## config.mk

```make
export PLATFORM = asap7
export DESIGN_NAME = dac_ch_sequencer
export DESIGN_NICKNAME = d
export VERILOG_FILES = /design/src/rtl/dac_seq_pkg.sv /design/src/rtl/dac_ch_sequencer_rr_arbiter.sv /design/src/rtl/dac_ch_sequencer.sv
export SDC_FILE = /design/constraint.sdc
export NUM_CORES = 1
export LEC_CHECK = 0
export ABC_CLOCK_PERIOD_IN_PS = 470
export BUFFER_PORTS_ARGS = -buffer_cell BUFx2_ASAP7_75t_R
export CELL_PAD_IN_SITES_DETAIL_PLACEMENT = 0
export CELL_PAD_IN_SITES_GLOBAL_PLACEMENT = 1
export CORE_ASPECT_RATIO = 0.75
export CORE_MARGIN = 3
export CORE_UTILIZATION = 45
export CORNER = BC
export CTS_CLUSTER_DIAMETER = 25
export DETAILED_ROUTE_END_ITERATION = 7
export PLACE_DENSITY_LB_ADDON = 0.05
export REMOVE_ABC_BUFFERS = 1
export SLEW_MARGIN = 20
export SYNTH_ARGS = -nofsm -noshare
export SYNTH_HDL_FRONTEND = slang
export SYNTH_SLANG_ARGS = --single-unit
```

## constraint.sdc

```tcl
# times in ps, capacitances in fF
create_clock -name clk -period 470 [get_ports clk]
set_clock_uncertainty 5 [all_clocks]
set_input_delay 70.5 -clock clk [delete_from_list [all_inputs] [get_ports clk]]
set_output_delay 70.5 -clock clk [all_outputs]
set_load 5 [all_outputs]
```

## src/rtl/dac_seq_pkg.sv

```systemverilog
// Shared types and helpers for the DAC channel sequencer.
package dac_seq_pkg;

    typedef enum logic [1:0] {
        IDLE   = 2'd0,
        GRANT  = 2'd1,
        SETTLE = 2'd2,
        HOLD   = 2'd3
    } seq_state_e;

    localparam int DEF_WIDTH  = 8;
    localparam int DEF_NUM_CH = 4;

    // Upper bounds for the generic slicing helper below.
    localparam int MAX_WIDTH = 32;
    localparam int MAX_BUS   = 1024;

    function automatic logic [MAX_WIDTH-1:0] ch_code(
        input logic [MAX_BUS-1:0] bus,
        input int unsigned        c,
        input int unsigned        width
    );
        ch_code = MAX_WIDTH'(bus >> (c * width));
    endfunction

endpackage

```

## src/rtl/dac_ch_sequencer_rr_arbiter.sv

```systemverilog
// Combinational round-robin search: first requesting index at or after ptr, wrapping.
module rr_arbiter #(
    parameter  int N  = 4,
    localparam int IW = $clog2(N)
) (
    input  logic [N-1:0]  req,
    input  logic [IW-1:0] ptr,
    output logic [IW-1:0] gnt_idx,
    output logic          any_req
);

    int j;

    always_comb begin
        gnt_idx = '0;
        any_req = 1'b0;
        j       = 0;
        for (int i = 0; i < N; i++) begin
            j = int'(ptr) + i;
            if (j >= N) j = j - N;
            if (!any_req && req[IW'(j)]) begin
                any_req = 1'b1;
                gnt_idx = IW'(j);
            end
        end
    end

endmodule

```

## src/rtl/dac_ch_sequencer.sv

```systemverilog
// Shares one DAC between NUM_CH requesters: round-robin grant, load code, settle, strobe S/H.
module dac_ch_sequencer
    import dac_seq_pkg::*;
#(
    parameter  int               WIDTH         = DEF_WIDTH,
    parameter  int               NUM_CH        = DEF_NUM_CH,
    parameter  int               SETTLE_CYCLES = 16,
    parameter  int               HOLD_CYCLES   = 2,
    parameter  logic [WIDTH-1:0] PARK_CODE     = '0,
    localparam int               CW            = $clog2(NUM_CH)
) (
    input  logic                    clk,
    input  logic                    rst,
    // Handshake: channel c's request is consumed on the rising edge where req_valid[c]
    // and req_ready[c] are both high; req_valid must stay high (code stable) until then.
    input  logic [NUM_CH-1:0]       req_valid,
    input  logic [NUM_CH*WIDTH-1:0] req_code,
    output logic [NUM_CH-1:0]       req_ready,
    output logic [WIDTH-1:0]        dac_code,
    output logic [NUM_CH-1:0]       sh_strobe,
    output logic [CW-1:0]           cur_ch,
    output logic                    busy,
    output seq_state_e              dbg_state
);

    localparam int               SW          = (SETTLE_CYCLES > 0) ? $clog2(SETTLE_CYCLES + 1) : 1;
    localparam int               HW          = $clog2(HOLD_CYCLES + 1);
    localparam logic [SW-1:0]    SETTLE_LOAD = SW'(SETTLE_CYCLES - 1);
    localparam logic [HW-1:0]    HOLD_LOAD   = HW'(HOLD_CYCLES - 1);

    seq_state_e       state;
    logic [CW-1:0]    rr_ptr;
    logic [SW-1:0]    settle_cnt;
    logic [HW-1:0]    hold_cnt;
    logic [CW-1:0]    gnt_idx;
    logic             any_req;
    logic [WIDTH-1:0] grant_code;

    rr_arbiter #(.N(NUM_CH)) u_arb (
        .req     (req_valid),
        .ptr     (rr_ptr),
        .gnt_idx (gnt_idx),
        .any_req (any_req)
    );

    assign grant_code = WIDTH'(ch_code(MAX_BUS'(req_code), 32'(cur_ch), WIDTH));
    assign dbg_state  = state;

    always_ff @(posedge clk or posedge rst) begin
        if (rst) begin
            state      <= IDLE;
            dac_code   <= PARK_CODE;
            req_ready  <= '0;
            sh_strobe  <= '0;
            busy       <= 1'b0;
            cur_ch     <= '0;
            rr_ptr     <= '0;
            settle_cnt <= '0;
            hold_cnt   <= '0;
        end else begin
            case (state)
                IDLE: begin
                    if (any_req) begin
                        cur_ch    <= gnt_idx;
                        req_ready <= NUM_CH'(1) << gnt_idx;
                        busy      <= 1'b1;
                        state     <= GRANT;
                    end
                end
                GRANT: begin
                    req_ready <= '0;
                    if (!req_valid[cur_ch]) begin
                        // Requester withdrew before acceptance: drop it, keep pointer and code.
                        busy  <= 1'b0;
                        state <= IDLE;
                    end else begin
                        dac_code <= grant_code;
                        if ((grant_code != dac_code) && (SETTLE_CYCLES > 0)) begin
                            settle_cnt <= SETTLE_LOAD;
                            state      <= SETTLE;
                        end else begin
                            sh_strobe <= NUM_CH'(1) << cur_ch;
                            hold_cnt  <= HOLD_LOAD;
                            state     <= HOLD;
                        end
                    end
                end
                SETTLE: begin
                    if (settle_cnt == '0) begin
                        sh_strobe <= NUM_CH'(1) << cur_ch;
                        hold_cnt  <= HOLD_LOAD;
                        state     <= HOLD;
                    end else begin
                        settle_cnt <= settle_cnt - 1'b1;
                    end
                end
                HOLD: begin
                    if (hold_cnt == '0) begin
                        sh_strobe <= '0;
                        busy      <= 1'b0;
                        rr_ptr    <= (cur_ch == CW'(NUM_CH - 1)) ? '0 : cur_ch + 1'b1;
                        state     <= IDLE;
                    end else begin
                        hold_cnt <= hold_cnt - 1'b1;
                    end
                end
                default: state <= IDLE;
            endcase
        end
    end

endmodule

```

==> summary.txt, run 1 <==
Run status -> finished clean
Via/cell ratio -> 6.45
Leading area contributor after synthesis -> DFFASRHQNx1
Final Hold Viols -> 0
Ys flop type -> DFFASRHQNx1
Post-synthesis compound-gate area fraction -> 0.237
Worst skew pair latency -> 37 ps
Clock slew at reported path FFs -> 21 ps
Max FO, Critical Path -> 20
Slew @ Worst Pin -> 187 ps
First-pass GRT wire length -> 1.17 mm
ANT cells -> 0
Largest family of logic cells by synthesized area -> simple AND/OR/NAND/NOR gates
PortBufs -> 58
CTS Buffer Depth -> 2
Hold_buf cts -> 0
Global placer's final weighted congestion -> 0.537
Routed via count -> 2,533
Synthesized area -> 32.8 um^2
DRT Pass-1 Iters -> 4
PwrDens -> 20,400 mW/mm^2
Drt first-iter violations -> 63
Yosys warns -> 1
GRT Total Usage -> 0.0437
CP Capture Type -> register
Drt total wl -> 764 um
Total negative slack -> 0 ps
Routed len/inst -> 1.94 um
Crit start category -> register
Most frequent cells after synthesis -> INVx1 (42), DFFASRHQNx1 (30), AO21x1 (23)
H-tree Lvls -> 2
Adder-Cell Fraction of Synth Area -> 0
Max frequency -> 3240 MHz
Post-CTS setup buffers -> 0
Chip height -> 13.4 um
Remaining Overflow, GRT -> 0
Core ar. -> 69.0 um^2
VDD IR max -> 0.00482 V
CP arrival -> 328 ps
Syn Inst Count -> 260
Mean post-synth cell area -> 0.126 um^2
DIE WIDTH -> 15.9 um
Slew Viols, Final -> 0
Area Growth Syn to Fin -> 20.1%
Xor and xnor area share after synthesis -> 0.0476
Clock sink count -> 30
Worst Path Required -> 490 ps
Io pins -> 59
Top-count cell post-synth -> INVx1
CTS resizes -> 0
Share of cells above drive strength 1 -> 0.375
Final ANT Viol Nets -> 0
Final nets -> 378
Vias in the first global route -> 2,350
Synth area leaders -> DFFASRHQNx1 (35%), AO21x1 (6.1%), INVx1 (5.6%)
Pleak -> 20.2 nW
Worst rel slew slack -> 0.415
Post-detailed-route DRC marker count -> 0
Rows -> 26
Crit Path Class -> register to register
Clock tree root driver cell -> BUFx2
Final core occ -> 0.570
HP Class -> register to register
RSZ-0062 raised after global routing -> no
Max Cap Violations -> 0
DR WL M4 -> 104 um
WL M2 -> 271 um
Post-DP HPWL -> 616 um
Post-synthesis sequential area ratio -> 0.347
M3 routed WL -> 309 um
Synth async-reset ratio -> 1.00
Simple-gate area share of the yosys netlist -> 0.264
DIE AREA -> 212 um^2
Post-layout min period -> 309 ps
Number of CTS-inserted buffers -> 5
Crit share post-route -> 0.657
Post-synthesis register bit count -> 30
Final Setup Violations -> 0
Count of different cell masters after synthesis -> 32
CTS tree -> built
Pin count of the biggest net entering global routing -> 31
Hold Worst Slack -> 33.9 ps
Area share of the largest cell type after synthesis -> 0.347
Starting Density -> 0.475
## placed cells by master, fill, tap and decap left out
cell,instances
OR2x2,6
OAI22x1,1
AND2x2,15
TIEHIx1,30
INVx1,42
AND4x1,5
NOR2x2,2
NAND2x1,19
AO21x1,23
BUFx8,1
OR4x1,2
BUFx12,1
NOR2x1,6
OAI21x1,4
OR3x1,7
AND5x1,8
AND3x1,11
BUFx3,2
AOI22x1,1
NOR3x1,3
DFFASRHQNx1,30
BUFx2,64
OA21x2,13
XNOR2x1,8
INVx2,1
AOI21x1,3
XOR2x2,1
OA211x2,14
AOI211x1,3
AO21x2,8
NAND3x1,4
AO32x1,3
## metrics by stage
step                      instance area [um^2]  power, W  setup slack, ps  instances
after detailed placement                  38.5  0.000737              163        385
after global placement                    38.5  0.000735              165        385
after CTS                                 39.3  0.000811              160        393
final                                     39.3  0.000803              161        393
after floorplan                           32.6  0.000645              130        273
after global routing                      39.3  0.000838              151        393
## sequential cells by signal, indices dropped and copies added (netlist names)
signal and flops:
hold_cnt 2, busy 1, dac_code 8, dbg_state 2, rr_ptr 2, cur_ch 2
sh_strobe 4, req_ready 4, settle_cnt 5
## critical path, cell delays in order, from the launching register on
cell,delay [ps]
DFFASRHQNx1,76
BUFx3,39
AND2x2,23
AO21x1,21
NAND3x1,15
OA211x2,21
AND4x1,24
AO21x2,25
AND5x1,31
AO21x2,13
## area by class of cell
type / instances / area, um^2
clock buffer: 8 / 0.846
fill: 427 / 29.7
inverter: 43 / 1.90
multi-input combinational: 170 / 18.0
sequential: 30 / 11.4
tap: 52 / 1.52
tie: 30 / 1.31
timing repair buffer: 60 / 4.40
## layer usage
metal  share of wire  GRT usage
M7                 0          0
M6                 0          0
M5              0.10     0.0272
M4              0.14     0.0278
M3              0.40     0.0709
M2              0.35     0.0914
## cell families (layout without fill, tap and decap cells)
logic type,Yosys count,in the layout
xor+xnor,9,9
simple gates,88,88
other cells,1,30
compound gates,73,73
flops,30,30
buf+inv,59,111
## power by group
| part | internal, W | switching (W) |
|---|---|---|
| logic | 0.000241 | 0.000280 |
| registers | 0.000155 | 0.0000528 |
| clock network | 0.0000408 | 0.0000336 |
| total | 0.000437 | 0.000366 |
## final timing paths
| kind | depth (start not counted) | endpoint | start | slack, ps |
|---|---|---|---|---|
| setup / recovery | 9 | sh_strobe[3] | cur_ch[1] | 161 |
| hold / removal | 1 | busy | busy | 34 |
| setup reg to reg | 9 | sh_strobe[3] | cur_ch[1] | 161 |
| hold reg to reg | 1 | busy | busy | 34 |
| max in group asynchronous | 2 | dac_code[1] | rst | 356 |
| min in group asynchronous | 2 | settle_cnt[4] | rst | 71 |
Power figures use the tool's default switching activity.
==> inputs of run 2 (changes only) <==
ABC_CLOCK_PERIOD_IN_PS = 277   (was 470)
CORE_UTILIZATION = 38   (was 45)
clock period = 277 ps   (was 470 ps; I/O delays follow)
==> run 2 against run 1 <==
- sequential power rose by 58%
- worst setup slack worse by 150 ps
- fmax up 15%
- critical path type unchanged
- critical endpoint is now sh_strobe[0]
- largest cell class unchanged
==> summary.txt, run 2 (synthesized netlist as in run 1, its figures left out) <==
Run status -> finished clean
Worst Path Required -> 299 ps
CP dominant cell by count -> AO21x2
DIE WIDTH -> 16.7 um
Hold_buf cts -> 0
Slew Viols, Final -> 0
Post-CTS setup buffers -> 0
Share of cells above drive strength 1 -> 0.383
Final Setup Violations -> 0
Max Cap Violations -> 0
Final core occ -> 0.494
HP Class -> input pin to async pin
Core ar. -> 80.8 um^2
Worst skew pair latency -> 41 ps
Seq. cell area -> 11.4 um^2
VDD IR max -> 0.00760 V
H-tree Lvls -> 2
Crit share post-route -> 0.967
Worst slack, placed -> 12.9 ps
Most flops, register -> dac_code
Top flop regs -> dac_code (8), settle_cnt (5)
RSZ-0062 raised after global routing -> no
Total power -> 0.00139 W
Pin count of the biggest net entering global routing -> 28
Area Growth Syn to Fin -> 21.9%
Post-layout min period -> 268 ps
Final ANT Viol Nets -> 0
Via/cell ratio -> 6.38
Crit-path leading delay family -> simple AND/OR/NAND/NOR gates
Pleak -> 20.7 nW
Max frequency -> 3730 MHz
GRT Max-Usage Layer -> M2
Post-DP HPWL -> 677 um
Final Hold Viols -> 0
Critical-path cell list -> BUFx6f, AND2x2, AO21x1, NAND3x1, OA211x2, AND4x1, AO21x2, AND5x1, AO21x2
Most frequent cells in the layout -> BUFx2 (58), INVx1 (42), DFFASRHQNx1 (30), TIEHIx1 (30), AO21x1 (23)
Footprint of the multi-input gates -> 18.0 um^2
Starting Density -> 0.405
M4 GRT Util -> 0.0250
CP arrival -> 290 ps
Final nets -> 383
CTS Buffer Depth -> 2
CTS resizes -> 0
Total negative slack -> 0 ps
RR Endpoint -> sh_strobe[0]
Routed via count -> 2,557
Post-detailed-route DRC marker count -> 0
PortBufs -> 58
Routed len/inst -> 2.07 um
Hold Worst Slack -> 15.4 ps
WP buf/inv -> 1
Number of CTS-inserted buffers -> 5
Rows -> 28
GRT Total Usage -> 0.0432
Clock tree root driver cell -> BUFx4
Crit start category -> register
Clock sink count -> 30
CP peak stage delay -> 46 ps
Commonest non-fill, non-tap cell in the layout -> BUFx2
Clock slew at reported path FFs -> 16 ps
Chip height -> 14.0 um
PwrDens -> 34,700 mW/mm^2
Vias in the first global route -> 2,302
Setup ws final -> 9.05 ps
Worst rel slew slack -> 0.634
ANT cells -> 0
CP Capture Type -> register
DRT Pass-1 Iters -> 4
Remaining Overflow, GRT -> 0
Slew @ Worst Pin -> 117 ps
First-pass GRT wire length -> 1.28 mm
Global placer's final weighted congestion -> 0.542
Critical Path Slowest Stage Cell -> DFFASRHQNx1
Crit Path Class -> register to register
Length in cells of the worst reg-to-reg path -> 9
DIE AREA -> 235 um^2
M2 Resource Use GR -> 0.0978
R2R Path Start -> cur_ch[1]
Fill count -> 505
Io pins -> 59
CTS tree -> built
Max FO, Critical Path -> 27
M3 usage -> 0.0651
Number of flip-flops in the largest register -> 8
Slack of the worst reg-to-reg path -> 9 ps
Drt total wl -> 830 um
Drt first-iter violations -> 26
run 2: power breakdown:
| group | total, W | internal [W] | switching, W | leakage, nW |
|---|---|---|---|---|
| clock | 0.000120 | 0.0000612 | 0.0000584 | 0.582 |
| sequential | 0.000329 | 0.000264 | 0.0000646 | 3.44 |
| combinational | 0.000939 | 0.000427 | 0.000512 | 16.6 |
| total | 0.00139 | 0.000752 | 0.000635 | 20.7 |
run 2: how the worst max path moves through the flow:
| stage | start | to | slack, ps | cells after the start |
|---|---|---|---|---|
| 2_1_floorplan | cur_ch[0] | sh_strobe[0] | -63 | 8 |
| 3_3_place_gp | cur_ch[1] | sh_strobe[1] | 16 | 9 |
| 3_5_place_dp | cur_ch[1] | sh_strobe[1] | 13 | 9 |
| 4_1_cts | cur_ch[1] | sh_strobe[0] | 11 | 9 |
| 5_1_grt | cur_ch[0] | sh_strobe[0] | 3 | 8 |
| 6_report | cur_ch[1] | sh_strobe[0] | 9 | 9 |
run 2: stage by stage:
stage / cell area, um^2 / std cells
finish: 39.9 / 401
global placement: 39.2 / 394
CTS: 39.9 / 401
detailed placement: 39.2 / 394
global route: 39.9 / 401
floorplan: 32.6 / 273
run 2: per-layer routing:
metal / share of wire / wire, um
M5: 0.095 / 79
M6: 0 / 0
M2: 0.40 / 334
M4: 0.10 / 87
M3: 0.40 / 330
M7: 0 / 0
run 2: cell type report:
type,instances,share of cell area
Clock buffer,6,0.0172
Sequential cell,30,0.285
Multi-Input combinational cell,170,0.451
Tie cell,30,0.0329
Tap cell,56,0.0409
Inverter,43,0.0475
Timing Repair Buffer,65,0.124
Clock inverter,1,0.00183
==> inputs of run 3 (changes only) <==
MAX_ROUTING_LAYER = M5   (was not set)
SLEW_MARGIN = 30   (was 20)
==> run 3 against run 2 <==
- via count rose by 0.47%
- sequential power barely moved
- worst hold slack worse by 1.0 ps
- global-route usage up 1.3 points
- critical endpoint is now sh_strobe[2]
- clock-buffer cell count is 1 higher
- fmax up 1.4%
- critical path type unchanged
- combinational power about the same
- total power grew 2.3%
- non-clock buffer count stayed put
==> summary.txt, run 3 (synthesized netlist as in run 1, its figures left out) <==
VDD IR max -> 0.00817 V
Drt first-iter violations -> 40
Switching share of total power -> 0.453
Comb pwr share -> 0.664
Post-CTS setup buffers -> 0
CP dominant cell by count -> AO21x2
Via/cell ratio -> 6.39
Sequential group share of total power -> 0.231
Total negative slack -> 0 ps
Crit start category -> register
Vias in the first global route -> 2,332
Commonest non-fill, non-tap cell in the layout -> BUFx2
Clock slew at reported path FFs -> 17 ps
Area Growth Syn to Fin -> 22.6%
Chip height -> 14.0 um
Slew Viols, Final -> 0
Number of CTS-inserted buffers -> 5
Clk network pwr share -> 0.105
Worst Path Required -> 300 ps
Run status -> finished clean
CTS resizes -> 0
Max frequency -> 3790 MHz
Post-layout min period -> 264 ps
DR WL M4 -> 69 um
WP buf/inv -> 2
Share of cells above drive strength 1 -> 0.384
Drt total wl -> 839 um
Worst rel slew slack -> 0.647
Final nets -> 383
Io pins -> 59
Final instance area -> 40.2 um^2
Pin count of the biggest net entering global routing -> 28
M3 routed WL -> 361 um
Crit share post-route -> 0.954
Core ar. -> 80.8 um^2
First-pass GRT wire length -> 1.29 mm
Non-Filler Instances -> 402
Max Cap Violations -> 0
Global placer's final weighted congestion -> 0.591
Seq. cell area -> 11.4 um^2
Hold_buf cts -> 0
Slew @ Worst Pin -> 113 ps
PortBufs -> 58
Footprint of the multi-input gates -> 18.0 um^2
H-tree Lvls -> 2
Crit path from -> cur_ch[1]
Clock sink count -> 30
Most frequent cells in the layout -> BUFx2 (58), INVx1 (42), DFFASRHQNx1 (30), TIEHIx1 (30), AO21x1 (23)
ANT cells -> 0
CTS Buffer Depth -> 2
PwrDens -> 35,300 mW/mm^2
Slack of the worst reg-to-reg path -> 13 ps
CTS tree -> built
Final Hold Viols -> 0
Max FO, Critical Path -> 27
Length in cells of the worst reg-to-reg path -> 9
Number of flip-flops in the largest register -> 8
Crit Path Class -> register to register
Final Setup Violations -> 0
DIE WIDTH -> 16.7 um
Rows -> 28
Crit-path leading delay family -> compound AO/OA/AOI/OAI gates
RSZ-0062 raised after global routing -> no
GRT Total Usage -> 0.0562
Most flops, register -> dac_code
R2R Path Start -> cur_ch[1]
Remaining Overflow, GRT -> 0
M2 Resource Use GR -> 0.0981
Routed len/inst -> 2.09 um
GRT Max-Usage Layer -> M2
DRT Pass-1 Iters -> 4
Post-DP HPWL -> 674 um
M3 usage -> 0.0767
Routed via count -> 2,569
Critical Path Slowest Stage Cell -> DFFASRHQNx1
CP peak stage delay -> 46 ps
Hold Worst Slack -> 14.4 ps
Clock tree root driver cell -> BUFx4
Total power -> 0.00142 W
Fill count -> 460
Sw power -> 0.000643 W
WL M2 -> 356 um
Critical-path cell list -> BUFx6f, INVx2, AO21x1, NAND3x1, OA211x2, AND4x1, AO21x2, AND5x1, AO21x2
Cell count after placement -> 394
DIE AREA -> 235 um^2
Post-detailed-route DRC marker count -> 0
Starting Density -> 0.405
Worst skew pair latency -> 42 ps
CP arrival -> 287 ps
Internal -> 0.000776 W
Top flop regs -> dac_code (8), settle_cnt (5)
RR Endpoint -> sh_strobe[2]
Pleak -> 20.9 nW
Dpl cell area -> 39.2 um^2
Final ANT Viol Nets -> 0
M4 GRT Util -> 0.0200
HP Class -> input pin to async pin
CP Capture Type -> register
run 3: changes by cell type in the layout (fill, tap and decap cells not counted):
| cell | before | now |
|---|---|---|
| INVx3 | 1 | 0 |
| BUFx12 | 0 | 1 |
| INVx4 | 0 | 1 |
run 3: routing by layer:
layer | up-vias | share of wire
M7 | - | 0
M6 | 0 | 0
M5 | 0 | 0.062
M4 | 48 | 0.082
M3 | 136 | 0.43
M2 | 1379 | 0.42
M1 | 1006 | -
run 3: area by class of cell:
cell class | instances | area share
sequential | 30 | 0.283
clock inverter | 1 | 0.00218
clock buffer | 7 | 0.0229
multi-input combinational | 170 | 0.448
inverter | 43 | 0.0472
tie | 30 | 0.0327
timing repair buffer | 65 | 0.123
tap | 56 | 0.0407
run 3: worst max path at each step:
stage / end / slack, ps / depth (start not counted)
2_1_floorplan: sh_strobe[0] / -63 / 8
3_3_place_gp: sh_strobe[1] / 15 / 9
3_5_place_dp: sh_strobe[1] / 13 / 9
4_1_cts: sh_strobe[2] / 11 / 9
5_1_grt: sh_strobe[0] / 2 / 9
6_report: sh_strobe[2] / 13 / 9
run 3: metrics by stage:
stage          worst slack [ps]   util
2_1_floorplan             -63.0      -
3_3_place_gp               15.4  0.484
3_5_place_dp               13.0  0.484
4_1_cts                    10.7  0.497
5_1_grt                    1.75  0.497
6_report                   12.8  0.497
run 3: power by group through the flow:
stage | logic, W | registers [W] | clock network (W)
finish | 0.000942 | 0.000328 | 0.000149
global route | 0.000990 | 0.000334 | 0.000155
CTS | 0.000950 | 0.000329 | 0.000151
detailed placement | 0.000948 | 0.000333 | 0
global placement | 0.000945 | 0.000332 | 0
floorplan | 0.000718 | 0.000376 | 0
